## src/rtl/oddr_pkg.sv

```systemverilog
// Shared types and constants for the ODDR pair feeder.
package oddr_pkg;

  typedef enum logic [1:0] {
    MODE_TOGGLE = 2'd0,
    MODE_PRBS7  = 2'd1,
    MODE_WORD   = 2'd2,
    MODE_IDLE   = 2'd3
  } mode_t;

  typedef enum logic [1:0] {
    ST_IDLE  = 2'd0,
    ST_RUN   = 2'd1,
    ST_DRAIN = 2'd2
  } state_t;

  // x^7 + x^6 + 1: feedback taken from bits 6 and 5 of the LFSR.
  localparam logic [6:0] PRBS7_TAPS = 7'b110_0000;

  // One LFSR step's feedback bit (also the emitted PRBS bit).
  function automatic logic prbs7_fb(input logic [6:0] l);
    return ^(l & PRBS7_TAPS);
  endfunction

endpackage

```

## src/rtl/oddr_prbs7_2x.sv

```systemverilog
// PRBS7 generator advancing two steps per clock; bits[1] is the earlier bit.
module oddr_prbs7_2x
  import oddr_pkg::*;
#(
  parameter logic [6:0] SEED = 7'h7F
) (
  input  logic       clk,
  input  logic       rst,
  input  logic       load,
  input  logic       step,
  output logic [1:0] bits
);

  logic [6:0] lfsr;
  logic [6:0] lfsr_one;
  logic       fb_first;
  logic       fb_second;

  // Feedback for the two chained steps taken from the current LFSR value.
  always_comb begin
    fb_first  = prbs7_fb(lfsr);
    lfsr_one  = {lfsr[5:0], fb_first};
    fb_second = prbs7_fb(lfsr_one);
    bits      = {fb_first, fb_second};
  end

  // LFSR register: reload the seed on request, otherwise advance two steps when told.
  always_ff @(posedge clk or posedge rst) begin
    if (rst) begin
      lfsr <= SEED;
    end else if (load) begin
      lfsr <= SEED;
    end else if (step) begin
      lfsr <= {lfsr[4:0], fb_first, fb_second};
    end else begin
      lfsr <= lfsr;
    end
  end

endmodule

```

## src/rtl/oddr_pair_feeder.sv

```systemverilog
// Upstream data stage for an ODDR: emits a registered (d_rise, d_fall) pair every clock
// from a toggle pattern, a PRBS7 stream or a handshaked word serializer.
module oddr_pair_feeder
  import oddr_pkg::*;
#(
  parameter int         WORD_W    = 16,
  parameter logic [6:0] PRBS_SEED = 7'h7F
) (
  input  logic              clk,
  input  logic              rst,
  input  logic              enable,
  input  logic [1:0]        mode,
  input  logic [WORD_W-1:0] word_data,
  input  logic              word_valid,
  output logic              word_ready,
  output logic              d_rise,
  output logic              d_fall,
  output logic              out_active,
  output logic              underrun,
  output logic              word_done
);

  localparam int PAIRS = WORD_W / 2;
  localparam int CNT_W = (PAIRS > 1) ? $clog2(PAIRS) : 1;
  localparam logic [CNT_W-1:0] CNT_LAST = CNT_W'(PAIRS - 1);
  localparam logic [CNT_W-1:0] CNT_PEN  = CNT_W'(PAIRS - 2);

  if (((WORD_W % 2) != 0) || (WORD_W < 4)) begin : g_bad_word_w
    $error("oddr_pair_feeder: WORD_W must be even and >= 4");
  end
  if (PRBS_SEED == 7'h00) begin : g_bad_seed
    $error("oddr_pair_feeder: PRBS_SEED must be nonzero");
  end

  state_t            state, state_nxt;
  mode_t             mode_r, mode_nxt;
  logic [WORD_W-1:0] shreg, shreg_nxt;
  logic [CNT_W-1:0]  cnt, cnt_nxt;
  logic              busy, busy_nxt;
  logic              rise_nxt, fall_nxt, active_nxt, underrun_nxt, done_nxt;

  logic              accept;
  logic [WORD_W-1:0] ser_shreg;
  logic [CNT_W-1:0]  ser_cnt;
  logic              ser_busy, ser_rise, ser_fall, ser_done, ser_dry;

  logic              prbs_load, prbs_step;
  logic [1:0]        prbs_bits;

  // busy marks a word pair on the outputs; cnt is the index of that pair.
  // Ready only depends on state and counter so a held word_valid cannot loop back.
  assign word_ready = (state == ST_RUN) && (mode_r == MODE_WORD) &&
                      (!busy || (cnt == CNT_LAST));
  assign accept     = word_ready && word_valid;
  assign prbs_load  = (state == ST_IDLE);

  oddr_prbs7_2x #(
    .SEED (PRBS_SEED)
  ) u_prbs (
    .clk  (clk),
    .rst  (rst),
    .load (prbs_load),
    .step (prbs_step),
    .bits (prbs_bits)
  );

  // Serializer next step: load a new word, shift the next pair, or run dry.
  always_comb begin
    ser_shreg = shreg;
    ser_cnt   = cnt;
    ser_busy  = 1'b0;
    ser_rise  = 1'b0;
    ser_fall  = 1'b0;
    ser_done  = 1'b0;
    ser_dry   = 1'b0;
    if (accept) begin
      ser_rise  = word_data[WORD_W-1];
      ser_fall  = word_data[WORD_W-2];
      ser_shreg = {word_data[WORD_W-3:0], 2'b00};
      ser_cnt   = {CNT_W{1'b0}};
      ser_busy  = 1'b1;
    end else if (busy && (cnt != CNT_LAST)) begin
      ser_rise  = shreg[WORD_W-1];
      ser_fall  = shreg[WORD_W-2];
      ser_shreg = {shreg[WORD_W-3:0], 2'b00};
      ser_cnt   = cnt + CNT_W'(1);
      ser_busy  = 1'b1;
      ser_done  = (cnt == CNT_PEN);
    end else begin
      ser_dry   = 1'b1;
    end
  end

  // FSM next state and next values of all output registers.
  always_comb begin
    state_nxt    = state;
    mode_nxt     = mode_r;
    shreg_nxt    = shreg;
    cnt_nxt      = cnt;
    busy_nxt     = busy;
    rise_nxt     = 1'b0;
    fall_nxt     = 1'b0;
    active_nxt   = 1'b0;
    underrun_nxt = 1'b0;
    done_nxt     = 1'b0;
    prbs_step    = 1'b0;
    case (state)
      ST_IDLE: begin
        busy_nxt = 1'b0;
        if (enable) begin
          mode_nxt  = mode_t'(mode);
          state_nxt = ST_RUN;
        end else begin
          state_nxt = ST_IDLE;
        end
      end
      ST_RUN: begin
        if (!enable) begin
          state_nxt = (mode_r == MODE_WORD) ? ST_DRAIN : ST_IDLE;
        end else begin
          state_nxt = ST_RUN;
        end
        case (mode_r)
          MODE_TOGGLE: begin
            rise_nxt   = 1'b1;
            active_nxt = 1'b1;
          end
          MODE_PRBS7: begin
            rise_nxt   = prbs_bits[1];
            fall_nxt   = prbs_bits[0];
            active_nxt = 1'b1;
            prbs_step  = 1'b1;
          end
          MODE_WORD: begin
            shreg_nxt    = ser_shreg;
            cnt_nxt      = ser_cnt;
            busy_nxt     = ser_busy;
            rise_nxt     = ser_rise;
            fall_nxt     = ser_fall;
            done_nxt     = ser_done;
            active_nxt   = !ser_dry;
            underrun_nxt = ser_dry && enable;
          end
          MODE_IDLE: begin
            active_nxt = 1'b1;
          end
          default: begin
            active_nxt = 1'b0;
          end
        endcase
      end
      ST_DRAIN: begin
        // word_ready is low here, so the serializer only finishes the word in flight.
        shreg_nxt  = ser_shreg;
        cnt_nxt    = ser_cnt;
        busy_nxt   = ser_busy;
        rise_nxt   = ser_rise;
        fall_nxt   = ser_fall;
        done_nxt   = ser_done;
        active_nxt = !ser_dry;
        if (ser_dry) begin
          state_nxt = ST_IDLE;
        end else begin
          state_nxt = ST_DRAIN;
        end
      end
      default: begin
        state_nxt = ST_IDLE;
        busy_nxt  = 1'b0;
      end
    endcase
  end

  // State, serializer and output registers; reset discards any word in flight.
  always_ff @(posedge clk or posedge rst) begin
    if (rst) begin
      state      <= ST_IDLE;
      mode_r     <= MODE_TOGGLE;
      shreg      <= {WORD_W{1'b0}};
      cnt        <= {CNT_W{1'b0}};
      busy       <= 1'b0;
      d_rise     <= 1'b0;
      d_fall     <= 1'b0;
      out_active <= 1'b0;
      underrun   <= 1'b0;
      word_done  <= 1'b0;
    end else begin
      state      <= state_nxt;
      mode_r     <= mode_nxt;
      shreg      <= shreg_nxt;
      cnt        <= cnt_nxt;
      busy       <= busy_nxt;
      d_rise     <= rise_nxt;
      d_fall     <= fall_nxt;
      out_active <= active_nxt;
      underrun   <= underrun_nxt;
      word_done  <= done_nxt;
    end
  end

endmodule
```

## config.mk

```make
export PLATFORM = asap7
export DESIGN_NAME = oddr_pair_feeder
export DESIGN_NICKNAME = d
export VERILOG_FILES = /design/src/rtl/oddr_pkg.sv /design/src/rtl/oddr_prbs7_2x.sv /design/src/rtl/oddr_pair_feeder.sv
export SDC_FILE = /design/constraint.sdc
export NUM_CORES = 1
export LEC_CHECK = 0
export BUFFER_PORTS_ARGS = -buffer_cell BUFx2_ASAP7_75t_R
export CAP_MARGIN = 5
export CORE_MARGIN = 1
export CORE_UTILIZATION = 63
export CORNER = TC
export CTS_BUF_LIST = BUFx16f_ASAP7_75t_R
export DETAILED_ROUTE_END_ITERATION = 10
export GPL_TIMING_DRIVEN = 0
export PLACE_DENSITY = 0.94
export SKIP_LAST_GASP = 1
export SYNTH_ARGS = -nofsm -noshare
export SYNTH_HDL_FRONTEND = slang
export SYNTH_SLANG_ARGS = --single-unit
```

## constraint.sdc

```tcl
# times in ps, capacitances in fF
create_clock -name clk -period 429 [get_ports clk]
set_input_delay 128.7 -clock clk [delete_from_list [all_inputs] [get_ports clk]]
set_output_delay 128.7 -clock clk [all_outputs]
set_load 2 [all_outputs]
```

# ---- Word level (Yosys, flattened, before mapping)
# Cells that the tools add are included.
# Widths: inputs -> output; s select.
dict set report totals {
  reg_bits 36
  input_bits 22
  word_cells 77
}
dict set report classes {
  n_addsub 1
  n_eq_ne 9
  n_mux 39
  n_reduce_logical 17
}
# cell count
set ops {}
lappend ops {{$mux 16} 3}
lappend ops {{$pmux 16 s2} 1}
lappend ops {{$mux 1} 17}
lappend ops {{$mux 7} 2}
lappend ops {{$pmux 1 s2} 7}
lappend ops {{$reduce_xor 7->1} 2}
lappend ops {{$mux 3} 3}
lappend ops {{$eq 2x2->1 const B} 3}
lappend ops {{$eq 3x3->1 const B} 2}
lappend ops {{$mux 2} 3}
lappend ops {{$pmux 2 s3} 1}
lappend ops {{$pmux 3 s2} 1}
lappend ops {{$logic_and 1x1->1} 5}
lappend ops {{$eq 2x1->1 const B} 2}
lappend ops {{$logic_not 2->1} 2}
lappend ops {{$reduce_and 2->1} 2}
lappend ops {{$reduce_bool 2->1} 2}
lappend ops {{$add 3x1->3 const B} 1}
lappend ops {{$ne 3x3->1 const B} 1}
lappend ops {{$pmux 1 s3} 1}
lappend ops {{$reduce_or 3->1} 1}
lappend ops {{$logic_not 1->1} 2}
lappend ops {{$ne 2x1->1 const B} 1}
lappend ops {{$logic_or 1x1->1} 1}

# ---- Depth between registers and ports, before layout
dict set report depth {
  depth_word 8
  ltp_mapped 6
  depth_no_buf 4
}

# ---- By module
# A second synthesis with hierarchy kept.
dict set report hier_totals {
  hier_cells 176
  area_unflattened_um2 26.856
}
# module n_inst cells_each area_each_um2 seq_area_each_um2
set by_module_without_submodules {}
lappend by_module_without_submodules {oddr_pair_feeder 1 139 21.374 10.235}
lappend by_module_without_submodules {oddr_prbs7_2x 1 37 5.482 2.654}

# ---- Worst setup path after synthesis
# OpenSTA, ideal clock, no wires.
dict set report synth_timing {
  kind {reg2out}
  startpoint {register mode_r[1]}
  endpoint {output port word_ready}
  arrival_time_ps 177.7
  t_required_ps 300.3
  slack_ps 122.6
  stages_incl_launch_ff 4
  n_path_buf 0
  cell_sequence {DFFASRHQNx1 -> INVx1 -> AND4x2 -> AND2x2}
}
dict set report synth_between {
  elab_chain_len 3
}
# element line
set synth_lines {}
lappend synth_lines {{from (decl)} oddr_pair_feeder.sv:36} ;# mode_t mode_r, mode_nxt;
lappend synth_lines {{from (signal assigned)} oddr_pair_feeder.sv:189} ;# mode_r <= mode_nxt;
lappend synth_lines {{$eq 2x2->1} oddr_pair_feeder.sv:52} ;# assign word_ready = (state == ST_RUN) && (mode_r == MODE_WORD) &&
lappend synth_lines {{$logic_and 1x1->1 (2 in a row)} oddr_pair_feeder.sv:52}
lappend synth_lines {{to (decl)} oddr_pair_feeder.sv:15} ;# output logic word_ready,
# Every way passes these cells.

# ---- Worst setup path in the final report
# Same ends and word-level chain as after synthesis.

==> results_dict.tcl <==
set metrics [dict create \
    syn_area_per_cell_um2 0.149 \
    yosysMostFrequentCell "DFFASRHQNx1" \
    synthCells 206 \
    synth_seq_area_share 0.420 \
    critPathMaxStageDelay_ps 77 \
    peakVddDrop_mv 4.17 \
    max_slew_margin 0.697 \
    critical_path_depth 4 \
    cts_tree "built" \
    fp.dieW_um 8.98 \
    clk_path_buf_depth 2 \
    fmax_mhz 2570 \
    setup_viol 0 \
    area_growth_pct 22.9 \
    grt_pass1_vias 2028 \
    synth_area_leaders "DFFASRHQNx1, OA31x2, OA21x2, AO221x1, AO21x1" \
    ys.flop_type "DFFASRHQNx1" \
    placementRows 25 \
    yosysWarnings 1 \
    drcViolationCount 0 \
    cts_root_buffer "BUFx16f" \
    status "completed" \
    start_kind "flip-flop" \
    avgRoutedWirePerCell_um 1.75 \
    postCtsSetupBuffers 0 \
    slowest_stage "DFFASRHQNx1" \
    leakagePower_nw 28.2 \
    postCtsResizedCells 0 \
    arrival_ps 260 \
    num_vias 2191 \
    synth_top_area_frac 0.420 \
    synth_area_leader_cell "DFFASRHQNx1" \
    maxCapViolations 0 \
    finalCriticalPeriod_ps 388 \
    drt_wl_total_um 569 \
    via_per_inst 6.72 \
    cts_sinks 34 \
    htreeDepth 2 \
    drive_gt1_frac 0.406 \
    async_flop_share 1.00 \
    yosys-top-cells-count "DFFASRHQNx1, INVx1, OA21x2" \
    drv_slew 0 \
    place_ws_ps 87.6 \
    synth_area_um2 30.7 \
    grt_first_pass_wirelength_um 937 \
    setup_tns_ps 0 \
    holdPathStages 2 \
    die-height_um 8.98 \
    grt_util_all_layers 0.0939 \
    wl_m3_um 282 \
    powerDensity_nw_per_um2 10400 \
    required_ps 300 \
    r2r_cells 5 \
    die_area_um2 80.6 \
    routabilityCongestion 0.516 \
    overflow 0 \
    timing.final.crit_share 0.906 \
    cp-end-kind "output pin" \
    ios 28 \
    path_max_fanout 8 \
    nets 297 \
    worst_pin_slew_ps 96.9 \
    holdWs_ps 69.1 \
    final_util 0.808 \
    synth.distinct_cells 35 \
    io_buffer_count 27 \
    design.core.area_um2 46.7 \
    min_path_type "reg -> reg" \
    clock-skew-final_ps 2.53 \
    m2Wirelength_um 199 \
    grt_max_degree 35 \
    drt_iter0_drc 55 \
    crit_chain "INVx1, AND4x2, AND2x2, BUFx2" \
    n_antenna_cell 0 \
    start_util 0.657 \
    hpwlAfterDp_um 405 \
    wl_m4_um 70 \
    setup_ws_ps 40.5 \
    rsz0062_at_grt "no" \
    path_buf_inv 2 \
    crit_family "simple AND/OR/NAND/NOR gates" \
    hold_buffers 0 \
    ys_ff_latch 34 \
    drtPass1Iterations 4 \
    path_class "reg -> out" \
    ant_nets 0 \
    clk_latency_ps 40 \
    cts_buffers 5 \
    clkSlewWorstSetupHoldPaths_ps 10 \
    hold_viol 0 \
]
==> worst paths after layout <==
| path | slack [ps] | to | start |
|---|---|---|---|
| worst max-delay path | 41 | word_ready | mode_r[1]$_DFFE_PP0P_ |
| worst max register to register | 144 | shreg[5]$_DFFE_PP0P_ | mode_r[1]$_DFFE_PP0P_ |
| worst min register to register | 69 | shreg[2]$_DFFE_PP0P_ | shreg[2]$_DFFE_PP0P_ |
| min in group asynchronous | 109 | mode_r[0]$_DFFE_PP0P_ | rst |
| max in group asynchronous | 221 | shreg[5]$_DFFE_PP0P_ | rst |
| worst min-delay path | 69 | shreg[2]$_DFFE_PP0P_ | shreg[2]$_DFFE_PP0P_ |
==> state kept, by name, summed over array words and instances, names as in the netlist <==
signal and flops:
u_prbs.lfsr 7, state 2, mode_r 2, underrun 1, word_done 1, out_active 1, d_fall 1, shreg 14
busy 1, d_rise 1, cnt 3
==> metrics by stage <==
step                instances  cell area, um2  power (mW)
floorplan                 239            32.1       0.250
global placement          316            35.5       0.265
detailed placement        316            35.5       0.267
CTS                       324            37.3       0.390
global route              326            37.7       0.403
finish                    326            37.7       0.392
==> routing by layer <==
| metal | GRT usage | part of all wire | up-vias |
|---|---|---|---|
| M7 | 0 | 0 | - |
| M6 | 0 | 0 | 0 |
| M5 | 0.0264 | 0.030 | 0 |
| M4 | 0.0331 | 0.12 | 23 |
| M3 | 0.184 | 0.50 | 154 |
| M2 | 0.216 | 0.35 | 1181 |
| M1 | - | - | 833 |
==> tightest hold or removal path, delay by kind of cell, from the launching register on <==
family	cells	cell delay [ps]
flip-flops	1	51
AO/OA/AOI/OAI	1	20
buffers and inverters	1	10
==> cell type report <==
cell class	instances	area, um2
multi-input cells	128	14.9
flip-flops and latches	34	12.9
fillers	212	8.97
repair buffers	29	2.32
clock buffers	5	1.60
plain buffers	14	1.52
tie cells	34	1.49
well taps	50	1.46
inverters	29	1.33
clock inverters	3	0.190
==> where the power goes <==
part           switching [mW]  internal [mW]  leakage, nW
Clock                  0.0410         0.0823         2.74
Sequential            0.00996          0.117         6.05
Combinational          0.0629         0.0780         19.4
Total                   0.114          0.278         28.2
==> kinds of logic (layout without fill, tap and decap cells) <==
| family | after synthesis | count (layout) | synth area share |
|---|---|---|---|
| other | 1 | 34 | 0.00143 |
| XOR/XNOR | 2 | 2 | 0.0105 |
| flip-flops | 34 | 34 | 0.420 |
| buffers and inverters | 43 | 80 | 0.0927 |
| AND/OR/NAND/NOR | 55 | 55 | 0.170 |
| AO/OA/AOI/OAI | 71 | 71 | 0.305 |
==> cell usage in the layout (no fill, tap or decap), types with 3 or more instances in the layout <==
cell          n
BUFx3         3
AND4x2        3
AND3x1       13
AO21x1       16
OA31x2       11
AO21x2        3
DFFASRHQNx1  34
OA21x2       18
NAND2x1      15
AO32x1        3
BUFx2        31
AO221x1      10
OR4x1         3
BUFx6f        6
BUFx16f       5
INVx1        27
OA211x2       4
INVx3         3
TIEHIx1      34
AND2x2        9
(Power assumes the default switching activity.)
